**src/rtl/fp_unit_issuer.sv**
```systemverilog
// fp_unit_issuer: credit-based go/done issuer for a fixed-latency FP unit with in-order response FIFO.
// Optional done/expect checker is built when FP_ISSUE_CHECK_EN is defined.
module fp_unit_issuer #(
    parameter int WIDTH   = 32,
    parameter int LATENCY = 28,
    parameter int DEPTH   = 29
) (
    input  logic             clock,
    input  logic             reset,
    input  logic             req_valid,
    output logic             req_ready,
    input  logic [WIDTH-1:0] req_data,
    output logic             unit_go,
    output logic [WIDTH-1:0] unit_arg,
    input  logic             unit_done,
    input  logic [WIDTH-1:0] unit_result,
    output logic             resp_valid,
    input  logic             resp_ready,
    output logic [WIDTH-1:0] resp_data,
    output logic             busy,
    output logic             check_err
);
    localparam int CW = $clog2(DEPTH + 1);
    localparam int PW = DEPTH > 1 ? $clog2(DEPTH) : 1;

    logic [CW-1:0]    credits;
    logic [CW-1:0]    count;
    logic [LATENCY-1:0] expect_sr;
    logic [PW-1:0]    wr_ptr;
    logic [PW-1:0]    rd_ptr;
    logic [WIDTH-1:0] mem [DEPTH];
    logic             issue;
    logic             take;
    logic             write;

    function automatic logic [PW-1:0] nxt(input logic [PW-1:0] p);
        return p == PW'(DEPTH - 1) ? '0 : p + PW'(1);
    endfunction

    assign req_ready  = (credits != '0) & ~reset;
    assign issue      = req_valid & req_ready;
    assign unit_go    = issue;
    assign unit_arg   = req_data;
    assign write      = unit_done & expect_sr[0];
    assign resp_valid = count != '0;
    assign take       = resp_valid & resp_ready;
    assign resp_data  = mem[rd_ptr];
    assign busy       = credits != CW'(DEPTH);

    // Credits, expected-done tracking and FIFO bookkeeping; a credit returns only when the consumer takes a result
    always_ff @(posedge clock or posedge reset) begin
        if (reset) begin
            credits   <= CW'(DEPTH);
            count     <= '0;
            expect_sr <= '0;
            wr_ptr    <= '0;
            rd_ptr    <= '0;
        end else begin
            credits   <= credits - CW'(issue) + CW'(take);
            count     <= count + CW'(write) - CW'(take);
            expect_sr <= LATENCY'({issue, expect_sr} >> 1);
            wr_ptr    <= write ? nxt(wr_ptr) : wr_ptr;
            rd_ptr    <= take ? nxt(rd_ptr) : rd_ptr;
        end
    end

    // Result storage; credits guarantee a free slot whenever a write happens
    always_ff @(posedge clock) begin
        if (write) mem[wr_ptr] <= unit_result;
    end

`ifdef FP_ISSUE_CHECK_EN
    // Sticky flag for a done that arrives when none is due, or a due done that never arrives
    always_ff @(posedge clock or posedge reset) begin
        if (reset) check_err <= 1'b0;
        else if (unit_done != expect_sr[0]) check_err <= 1'b1;
    end
`else
    assign check_err = 1'b0;
`endif

endmodule

```
**config.mk**
```make
export PLATFORM = ihp-sg13g2
export DESIGN_NAME = fp_unit_issuer
export DESIGN_NICKNAME = d
export VERILOG_FILES = /design/src/rtl/fp_unit_issuer.sv
export SDC_FILE = /design/constraint.sdc
export NUM_CORES = 1
export LEC_CHECK = 0
export BUFFER_PORTS_ARGS = -buffer_cell sg13g2_buf_2
export CAP_MARGIN = 30
export CORE_MARGIN = 20
export CORE_UTILIZATION = 60
export CTS_CLUSTER_SIZE = 7
export DETAILED_ROUTE_END_ITERATION = 10
export GPL_TIMING_DRIVEN = 0
export PLACE_DENSITY = 0.77
export SLEW_MARGIN = 20
export SYNTH_ARGS = -nofsm -noshare
export SYNTH_HDL_FRONTEND = slang
export SYNTH_SLANG_ARGS = --single-unit
```
**constraint.sdc**
```tcl
create_clock -name clock -period 2.6 [get_ports clock]
set_clock_uncertainty 0.2 [all_clocks]
set_input_delay 0.52 -clock clock [delete_from_list [all_inputs] [get_ports clock]]
set_output_delay 0.52 -clock clock [all_outputs]
set_load 0.01 [all_outputs]
```
==> report_table.html, run 1 <==
<table>
<tr><th>Metric</th><th>Value</th></tr>
<tr><th colspan="2">Synthesis</th></tr>
<tr><td>Synth Instances</td><td>3831</td></tr>
<tr><td>Number of storage elements in the synthesis netlist</td><td>976</td></tr>
<tr><td>Number of distinct library cells after synthesis</td><td>36</td></tr>
<tr><td>Yosys top cell area share</td><td>0.5644</td></tr>
<tr><td>Synth Cell Area</td><td>84730 µm²</td></tr>
<tr><td>Biggest area contributors in the synthesized netlist</td><td>sg13g2_dfrbpq_1, sg13g2_mux2_1, sg13g2_nand2b_1</td></tr>
<tr><td>Post-Syn Area per Cell</td><td>22.12 µm²</td></tr>
<tr><td>Warning count from the yosys run</td><td>1</td></tr>
<tr><td>Largest area contributor in the netlist</td><td>sg13g2_dfrbpq_1</td></tr>
<tr><td>Post-synth top flop</td><td>sg13g2_dfrbpq_1</td></tr>
<tr><td>Post-synthesis sequential area ratio</td><td>0.5644</td></tr>
<tr><th colspan="2">Finish</th></tr>
<tr><td>Commonest cells after routing, fill and taps aside</td><td>sg13g2_dfrbpq_1, sg13g2_mux2_1, sg13g2_tiehi</td></tr>
<tr><td>NumNets Final</td><td>5494</td></tr>
<tr><td>Antenna cells</td><td>0</td></tr>
<tr><td>Combined area of the multi-input logic cells</td><td>31180 µm²</td></tr>
<tr><td>Area of all sequential standard cells</td><td>47820 µm²</td></tr>
<tr><td>Area growth syn-to-layout</td><td>26.89%</td></tr>
<tr><td>Leading cell type in the layout, fill and taps excluded</td><td>sg13g2_dfrbpq_1</td></tr>
<tr><td>Layout cell share with drive strength beyond 1</td><td>0.1486</td></tr>
<tr><td>Fin area</td><td>107500 µm²</td></tr>
<tr><td>Fill cell count</td><td>5031</td></tr>
<tr><th colspan="2">Timing</th></tr>
<tr><td>FMAX</td><td>338.1 MHz</td></tr>
<tr><td>Max-fanout violation count</td><td>1</td></tr>
<tr><td># setup viols final</td><td>32</td></tr>
<tr><td>Final period utilization</td><td>1.138</td></tr>
<tr><td>Number of slew-limit violations in the final report</td><td>0</td></tr>
<tr><td>Setup WS post-layout</td><td>-357.9 ps</td></tr>
<tr><td>Transition time at the pin with the least slew margin</td><td>528.2 ps</td></tr>
<tr><td>Headroom to the max-slew limit</td><td>0.7893</td></tr>
<tr><td>Post-route minimum period</td><td>2958 ps</td></tr>
<tr><td>Count of endpoints failing hold in the final timing report</td><td>2</td></tr>
<tr><td>Worst hold margin</td><td>-2.557 ps</td></tr>
<tr><td>Setup repair after global routing missed its margin</td><td>true</td></tr>
<tr><th colspan="2">Global route</th></tr>
<tr><td>Total routing resource utilization after global routing</td><td>0.1601</td></tr>
<tr><td>Initial antenna violation count</td><td>1</td></tr>
<tr><td>Grt total ovfl</td><td>0</td></tr>
<tr><td>Largest net degree at the start of global routing</td><td>17</td></tr>
<tr><td>Number of global-route vias before repair</td><td>35030</td></tr>
<tr><td>First-pass GRT wire length</td><td>303900 µm</td></tr>
<tr><th colspan="2">Setup path</th></tr>
<tr><td>R2r startpoint</td><td>expect_sr[0]</td></tr>
<tr><td>Crit path arrival time</td><td>2240 ps</td></tr>
<tr><td>Type of element launching the critical path</td><td>register</td></tr>
<tr><td>Classification of the worst setup path</td><td>register to output port</td></tr>
<tr><td>Register-to-register path setup slack</td><td>340 ps</td></tr>
<tr><td>CP Data Required Time</td><td>1880 ps</td></tr>
<tr><td>Maximum fanout count along the critical path</td><td>8</td></tr>
<tr><td>R2r endpoint</td><td>mem[1][9]</td></tr>
<tr><td>Worst reg-to-reg path cell count</td><td>11</td></tr>
<tr><td>Kind of end point of the critical path</td><td>output port</td></tr>
<tr><th colspan="2">Floorplan</th></tr>
<tr><td>IO Pins</td><td>138</td></tr>
<tr><td>Die width</td><td>415.8 µm</td></tr>
<tr><td>Number of placement rows</td><td>98</td></tr>
<tr><td>Initial Utilization</td><td>0.6093</td></tr>
<tr><td>Core footprint</td><td>139000 µm²</td></tr>
<tr><td>Tap Count</td><td>0</td></tr>
<tr><td>Die area</td><td>172900 µm²</td></tr>
<tr><td>Die Ht</td><td>415.8 µm</td></tr>
<tr><th colspan="2">CTS</th></tr>
<tr><td>Clock transition at the registers of the reported paths</td><td>20 ps</td></tr>
<tr><td>CTS root buffer</td><td>sg13g2_buf_16</td></tr>
<tr><td>Clock buffers created by TritonCTS</td><td>189</td></tr>
<tr><td>Worst-Skew Late Latency</td><td>410 ps</td></tr>
<tr><td>Maximum root-to-sink buffer count</td><td>4</td></tr>
<tr><td>Clock tree from TritonCTS</td><td>built</td></tr>
<tr><td>Sinks on the clock net</td><td>976</td></tr>
<tr><td>CTS H-tree lvls</td><td>5</td></tr>
<tr><th colspan="2">Power and ir drop</th></tr>
<tr><td>Power density over the cells</td><td>514.8 nW/µm²</td></tr>
<tr><td>Worst VDD drop</td><td>9.170 mV</td></tr>
<tr><td>Leakage dissipation</td><td>2947 nW</td></tr>
<tr><th colspan="2">Hold path</th></tr>
<tr><td>Start point of the worst hold path</td><td>expect_sr[2]</td></tr>
<tr><td>Cell count of the worst hold path</td><td>0</td></tr>
<tr><td>Endpoint with the worst hold slack</td><td>expect_sr[1]</td></tr>
<tr><td>Min-Delay Path Class</td><td>register to register</td></tr>
<tr><th colspan="2">Route</th></tr>
<tr><td>Count of nets left with antenna violations after detail routing</td><td>0</td></tr>
<tr><td>DR vias/cell</td><td>6.397</td></tr>
<tr><td>Initial DRC count</td><td>2724</td></tr>
<tr><td>Total length of routed Metal4 wires</td><td>14680 µm</td></tr>
<tr><td>Post-detailed-route wirelength per cell</td><td>40.48 µm</td></tr>
<tr><td>Total number of vias</td><td>34770</td></tr>
<tr><td>DRC violation count after routing</td><td>0</td></tr>
<tr><td>Post-detailed-routing wire length</td><td>220100 µm</td></tr>
<tr><td>Number of detailed-routing iterations run before antenna repair</td><td>5</td></tr>
<tr><td>DRT Metal2 WL</td><td>102600 µm</td></tr>
<tr><td>Sum of Metal3 wire segment lengths after detailed routing</td><td>100800 µm</td></tr>
<tr><th colspan="2">Placed design</th></tr>
<tr><td>Last weighted congestion value of the routability-driven placer</td><td>0.4899</td></tr>
<tr><td>Area of placed instances</td><td>94620 µm²</td></tr>
<tr><td>Total half-perimeter wirelength after legalization and detailed placement</td><td>171800 µm</td></tr>
<tr><td>Number of buffers added on ports</td><td>72</td></tr>
<tr><th colspan="2">Run status</th></tr>
<tr><td>Failing checks</td><td>negative hold slack, max-fanout violations, negative setup slack</td></tr>
<tr><td>Run status</td><td>finished, violations left</td></tr>
<tr><th colspan="2">Run</th></tr>
<tr><td>Max-Cap Viols</td><td>0</td></tr>
</table>
[synth_stat cells, types with 2 or more instances]
cell	count
sg13g2_a21oi_1	73
sg13g2_a221oi_1	7
sg13g2_a22oi_1	193
sg13g2_and2_1	3
sg13g2_buf_1	185
sg13g2_buf_16	10
sg13g2_buf_2	106
sg13g2_buf_4	78
sg13g2_buf_8	96
sg13g2_dfrbpq_1	976
sg13g2_inv_1	10
sg13g2_inv_2	2
sg13g2_mux2_1	961
sg13g2_nand2_1	46
sg13g2_nand2_2	8
sg13g2_nand2b_1	459
sg13g2_nand3_1	6
sg13g2_nand4_1	34
sg13g2_nor2_1	43
sg13g2_nor2_2	5
sg13g2_nor2b_1	8
sg13g2_nor3_1	42
sg13g2_nor4_1	31
sg13g2_nor4_2	2
sg13g2_o21ai_1	422
sg13g2_or2_1	3
sg13g2_xnor2_1	13
[report_power, final]
group / switching [W] / internal [W] / total, W
Clock: 0.00506 / 0.0112 / 0.0163
Combinational: 0.00861 / 0.00667 / 0.0153
Sequential: 0.000658 / 0.0231 / 0.0238
Total: 0.0143 / 0.0410 / 0.0553
[how the worst max path moves through the flow]
stage / start / to
after global routing: rd_ptr[1] / resp_data[23]
after CTS: rd_ptr[1] / resp_data[23]
after global placement: reset / credits[3]
after floorplan: reset / credits[3]
final: rd_ptr[2] / resp_data[23]
after detailed placement: rd_ptr[2] / resp_data[0]
[worst max-delay path: stages (launching register included)]
cell and delay [ps]:
sg13g2_dfrbpq_2 190, sg13g2_buf_8 80, sg13g2_buf_1 80, sg13g2_nand2_1 110
sg13g2_nor2_2 120, sg13g2_buf_2 120, sg13g2_buf_1 170, sg13g2_a22oi_1 370
sg13g2_nand4_1 280, sg13g2_nor4_2 170, sg13g2_buf_2 140
[logic make-up (layout without fill, tap and decap cells)]
group	Yosys count	after routing	synth area share
muxes	961	961	0.2058
and+or+nand+nor	696	696	0.07491
buffers and inverters	487	1165	0.07346
DFF	976	976	0.5644
xor gates and xnor gates	13	13	0.002227
other	2	929	0.0001713
AOI/OAI and AO/OA	696	696	0.07907
[registers in the layout, indices dropped and copies added, names as in the netlist]
name and cells:
count 5, mem 928, expect_sr 28, credits 5
wr_ptr 5, rd_ptr 5
[per-stage QoR]
| stage | TNS [ps] | power, W | util | setup WS [ps] | std cells |
|---|---|---|---|---|---|
| after floorplan | 0 | 0.03081 | - | 309.0 | 4758 |
| after global placement | -402.8 | 0.03510 | 0.6624 | -181.5 | 4830 |
| after detailed placement | -25450 | 0.03617 | 0.6805 | -1025 | 5176 |
| after CTS | -8177 | 0.05407 | 0.7653 | -345.4 | 5415 |
| after global routing | -13410 | 0.05675 | 0.7732 | -498.3 | 5436 |
| final | -7367 | 0.05535 | 0.7732 | -357.9 | 5436 |
[layout make-up]
type,count,share of cell area
repair buffers,481,0.05495
clock buffers,201,0.08480
multi-input cells,2366,0.2900
tie cells,929,0.06271
flip-flops and latches,976,0.4448
clock inverters,1,0.0001013
plain buffers,470,0.06197
inverters,12,0.0006582
[per-layer routing]
metal | track usage | part of all wire
Metal5 | 0.004446 | 0.0089
Metal4 | 0.01200 | 0.067
Metal3 | 0.2697 | 0.46
Metal2 | 0.3629 | 0.47
[timing repair]
item	in CTS	in global routing
pin swaps	112	72
hold buffers	16	1
endpoints found under the setup margin	32	32
resized for setup	333	133
setup buffers	24	23
endpoints found under the hold margin	16	1
Note: power is estimated with default switching activity, not from simulation.
==> run 2: changes to the inputs <==
- PLACE_DENSITY: 0.77 -> 0.81
==> run 2 against run 1 <==
The flow still finishes with violations (negative hold slack, max-fanout violations, negative setup slack). Utilization is 0.070 points lower. Die area is the same. Sequential share of layout area barely moved. Maximum frequency down 2.8%. Combinational power about the same. Routed wire length grew 1.0%. Critical path depth rose by 2. First-iteration DRC count rose by 12%. Register-to-register slack gained 80 ps. Critical path type unchanged. Critical endpoint is now resp_data[12].
==> report_table.html, run 2 (synthesized netlist as in run 1, its figures left out) <==
<table>
<tr><th>Metric</th><th>Value</th></tr>
<tr><th colspan="2">Route</th></tr>
<tr><td>Count of nets left with antenna violations after detail routing</td><td>0</td></tr>
<tr><td>Initial DRC count</td><td>3047</td></tr>
<tr><td>DR vias/cell</td><td>6.579</td></tr>
<tr><td>DRC violation count after routing</td><td>0</td></tr>
<tr><td>Total number of vias</td><td>35720</td></tr>
<tr><td>Post-detailed-routing wire length</td><td>222300 µm</td></tr>
<tr><td>Number of detailed-routing iterations run before antenna repair</td><td>5</td></tr>
<tr><td>Post-detailed-route wirelength per cell</td><td>40.95 µm</td></tr>
<tr><th colspan="2">Finish</th></tr>
<tr><td>NumNets Final</td><td>5488</td></tr>
<tr><td>Fin area</td><td>107400 µm²</td></tr>
<tr><td>Layout cell share with drive strength beyond 1</td><td>0.1473</td></tr>
<tr><td>Largest reg by FF count</td><td>mem</td></tr>
<tr><td>Antenna cells</td><td>0</td></tr>
<tr><td>Registers with the highest flip-flop counts</td><td>mem (928), expect_sr (28)</td></tr>
<tr><td>Area growth syn-to-layout</td><td>26.77%</td></tr>
<tr><td>Flip-flop count of the largest register after layout</td><td>928</td></tr>
<tr><td>Leading cell type in the layout, fill and taps excluded</td><td>sg13g2_dfrbpq_1</td></tr>
<tr><td>Post-layout instance count excluding filler cells</td><td>5430</td></tr>
<tr><td>Commonest cells after routing, fill and taps aside</td><td>sg13g2_dfrbpq_1, sg13g2_mux2_1, sg13g2_tiehi</td></tr>
<tr><th colspan="2">Timing</th></tr>
<tr><td>Transition time at the pin with the least slew margin</td><td>538.5 ps</td></tr>
<tr><td>Count of endpoints failing hold in the final timing report</td><td>3</td></tr>
<tr><td>Worst hold margin</td><td>-3.749 ps</td></tr>
<tr><td>Headroom to the max-slew limit</td><td>0.7852</td></tr>
<tr><td>FMAX</td><td>328.7 MHz</td></tr>
<tr><td>Setup repair after global routing missed its margin</td><td>true</td></tr>
<tr><td>Setup WS post-layout</td><td>-442.3 ps</td></tr>
<tr><td>Post-route minimum period</td><td>3042 ps</td></tr>
<tr><td>Setup TNS</td><td>-6796 ps</td></tr>
<tr><td>Number of slew-limit violations in the final report</td><td>0</td></tr>
<tr><td>Max-fanout violation count</td><td>1</td></tr>
<tr><td>Final period utilization</td><td>1.170</td></tr>
<tr><td># setup viols final</td><td>32</td></tr>
<tr><th colspan="2">Run status</th></tr>
<tr><td>Run status</td><td>finished, violations left</td></tr>
<tr><td>Failing checks</td><td>negative hold slack, max-fanout violations, negative setup slack</td></tr>
<tr><th colspan="2">CTS</th></tr>
<tr><td>Worst-Skew Late Latency</td><td>410 ps</td></tr>
<tr><td>Clock tree from TritonCTS</td><td>built</td></tr>
<tr><td>Clock buffers created by TritonCTS</td><td>189</td></tr>
<tr><td>Sinks on the clock net</td><td>976</td></tr>
<tr><td>CTS root buffer</td><td>sg13g2_buf_16</td></tr>
<tr><td>CTS H-tree lvls</td><td>5</td></tr>
<tr><td>Clock transition at the registers of the reported paths</td><td>30 ps</td></tr>
<tr><td>Maximum root-to-sink buffer count</td><td>4</td></tr>
<tr><th colspan="2">Floorplan</th></tr>
<tr><td>Die Ht</td><td>415.8 µm</td></tr>
<tr><td>Number of placement rows</td><td>98</td></tr>
<tr><td>Core footprint</td><td>139000 µm²</td></tr>
<tr><td>Initial Utilization</td><td>0.6093</td></tr>
<tr><td>Tap Count</td><td>0</td></tr>
<tr><td>IO Pins</td><td>138</td></tr>
<tr><td>Die width</td><td>415.8 µm</td></tr>
<tr><td>Die area</td><td>172900 µm²</td></tr>
<tr><th colspan="2">Power and ir drop</th></tr>
<tr><td>Worst VDD drop</td><td>18.70 mV</td></tr>
<tr><td>Leakage dissipation</td><td>2987 nW</td></tr>
<tr><td>Power density over the cells</td><td>515.6 nW/µm²</td></tr>
<tr><th colspan="2">Setup path</th></tr>
<tr><td>Kind of end point of the critical path</td><td>output port</td></tr>
<tr><td>Classification of the worst setup path</td><td>register to output port</td></tr>
<tr><td>Crit path arrival time</td><td>2320 ps</td></tr>
<tr><td>Type of element launching the critical path</td><td>register</td></tr>
<tr><td>Maximum fanout count along the critical path</td><td>8</td></tr>
<tr><td>CP Data Required Time</td><td>1880 ps</td></tr>
<tr><th colspan="2">Placed design</th></tr>
<tr><td>Number of buffers added on ports</td><td>72</td></tr>
<tr><td>Area of placed instances</td><td>94620 µm²</td></tr>
<tr><td>Total half-perimeter wirelength after legalization and detailed placement</td><td>168200 µm</td></tr>
<tr><td>Placed Cells incl. Taps</td><td>5176</td></tr>
<tr><td>Last weighted congestion value of the routability-driven placer</td><td>0.4990</td></tr>
<tr><th colspan="2">Hold path</th></tr>
<tr><td>Min-Delay Path Class</td><td>register to register</td></tr>
<tr><th colspan="2">Global route</th></tr>
<tr><td>Grt total ovfl</td><td>0</td></tr>
<tr><td>First-pass GRT wire length</td><td>305700 µm</td></tr>
<tr><td>Number of global-route vias before repair</td><td>35090</td></tr>
<tr><td>Largest net degree at the start of global routing</td><td>17</td></tr>
<tr><td>Initial antenna violation count</td><td>0</td></tr>
<tr><td>Total routing resource utilization after global routing</td><td>0.1599</td></tr>
<tr><th colspan="2">Run</th></tr>
<tr><td>Max-Cap Viols</td><td>0</td></tr>
</table>
-- run 2: cell count changes in the layout (fill, tap and decap cells not counted), moves of 5 or more --
cell	previous run	this run
sg13g2_buf_8	157	152
sg13g2_buf_4	108	103
sg13g2_buf_2	207	198
sg13g2_buf_1	415	426
sg13g2_a21oi_2	28	37
sg13g2_a21oi_1	45	36
-- run 2: repair_timing --
item	4_1_cts	5_1_grt
gates resized for setup	321	131
endpoints found under the hold margin	17	2
setup endpoints to repair	32	32
hold buffers	17	2
setup buffers	20	23
pin swaps	121	70
-- run 2: through the flow --
stage                     utilization  total power, W  setup WS (ps)
after floorplan                     -         0.03081          309.0
after global placement         0.6624         0.03498         -162.5
after detailed placement       0.6805         0.03609         -979.3
after CTS                      0.7641         0.05382         -315.9
after global routing           0.7725         0.05671         -554.5
final                          0.7725         0.05538         -442.3
-- run 2: layout make-up --
cell class,instances,area (µm²)
clock inverter,1,10.89
fill,4846,31640
tie,929,6742
clock buffer,201,9117
inverter,12,70.76
multi-input combinational,2366,31240
buffer,467,6617
sequential,976,47820
timing repair buffer,478,5793
-- run 2: critical path, cell delays in order, from the launching register on --
cell	delay [ps]
sg13g2_dfrbpq_2	210
sg13g2_buf_8	90
sg13g2_buf_16	80
sg13g2_buf_16	80
sg13g2_buf_16	80
sg13g2_buf_16	70
sg13g2_buf_16	70
sg13g2_nand2b_1	40
sg13g2_o21ai_1	50
sg13g2_a22oi_1	410
sg13g2_nand4_1	350
sg13g2_nor4_2	230
sg13g2_buf_2	150
-- run 2: power by group --
part           switching, W  internal, W
Clock               0.00515       0.0112
Combinational       0.00866      0.00652
Sequential         0.000694       0.0231
Total                0.0145       0.0409
-- run 2: per-layer routing --
layer,vias up,wire [µm],track usage
Metal1,16520,-,-
Metal2,16970,103400,0.3700
Metal3,2144,97910,0.2605
Metal4,94,19270,0.01793
Metal5,-,1792,0.002617
-- run 2: final timing paths --
kind / startpoint / endpoint / slack [ps] / depth (start not counted)
setup / recovery: rd_ptr[1] / resp_data[12] / -440 / 12
hold / removal: expect_sr[19] / expect_sr[18] / -4 / 0
setup reg to reg: expect_sr[0] / mem[1][9] / 420 / 11
hold reg to reg: expect_sr[19] / expect_sr[18] / -4 / 0
max in group asynchronous: reset / expect_sr[23] / 1210 / 6
min in group asynchronous: reset / expect_sr[12] / 380 / 3
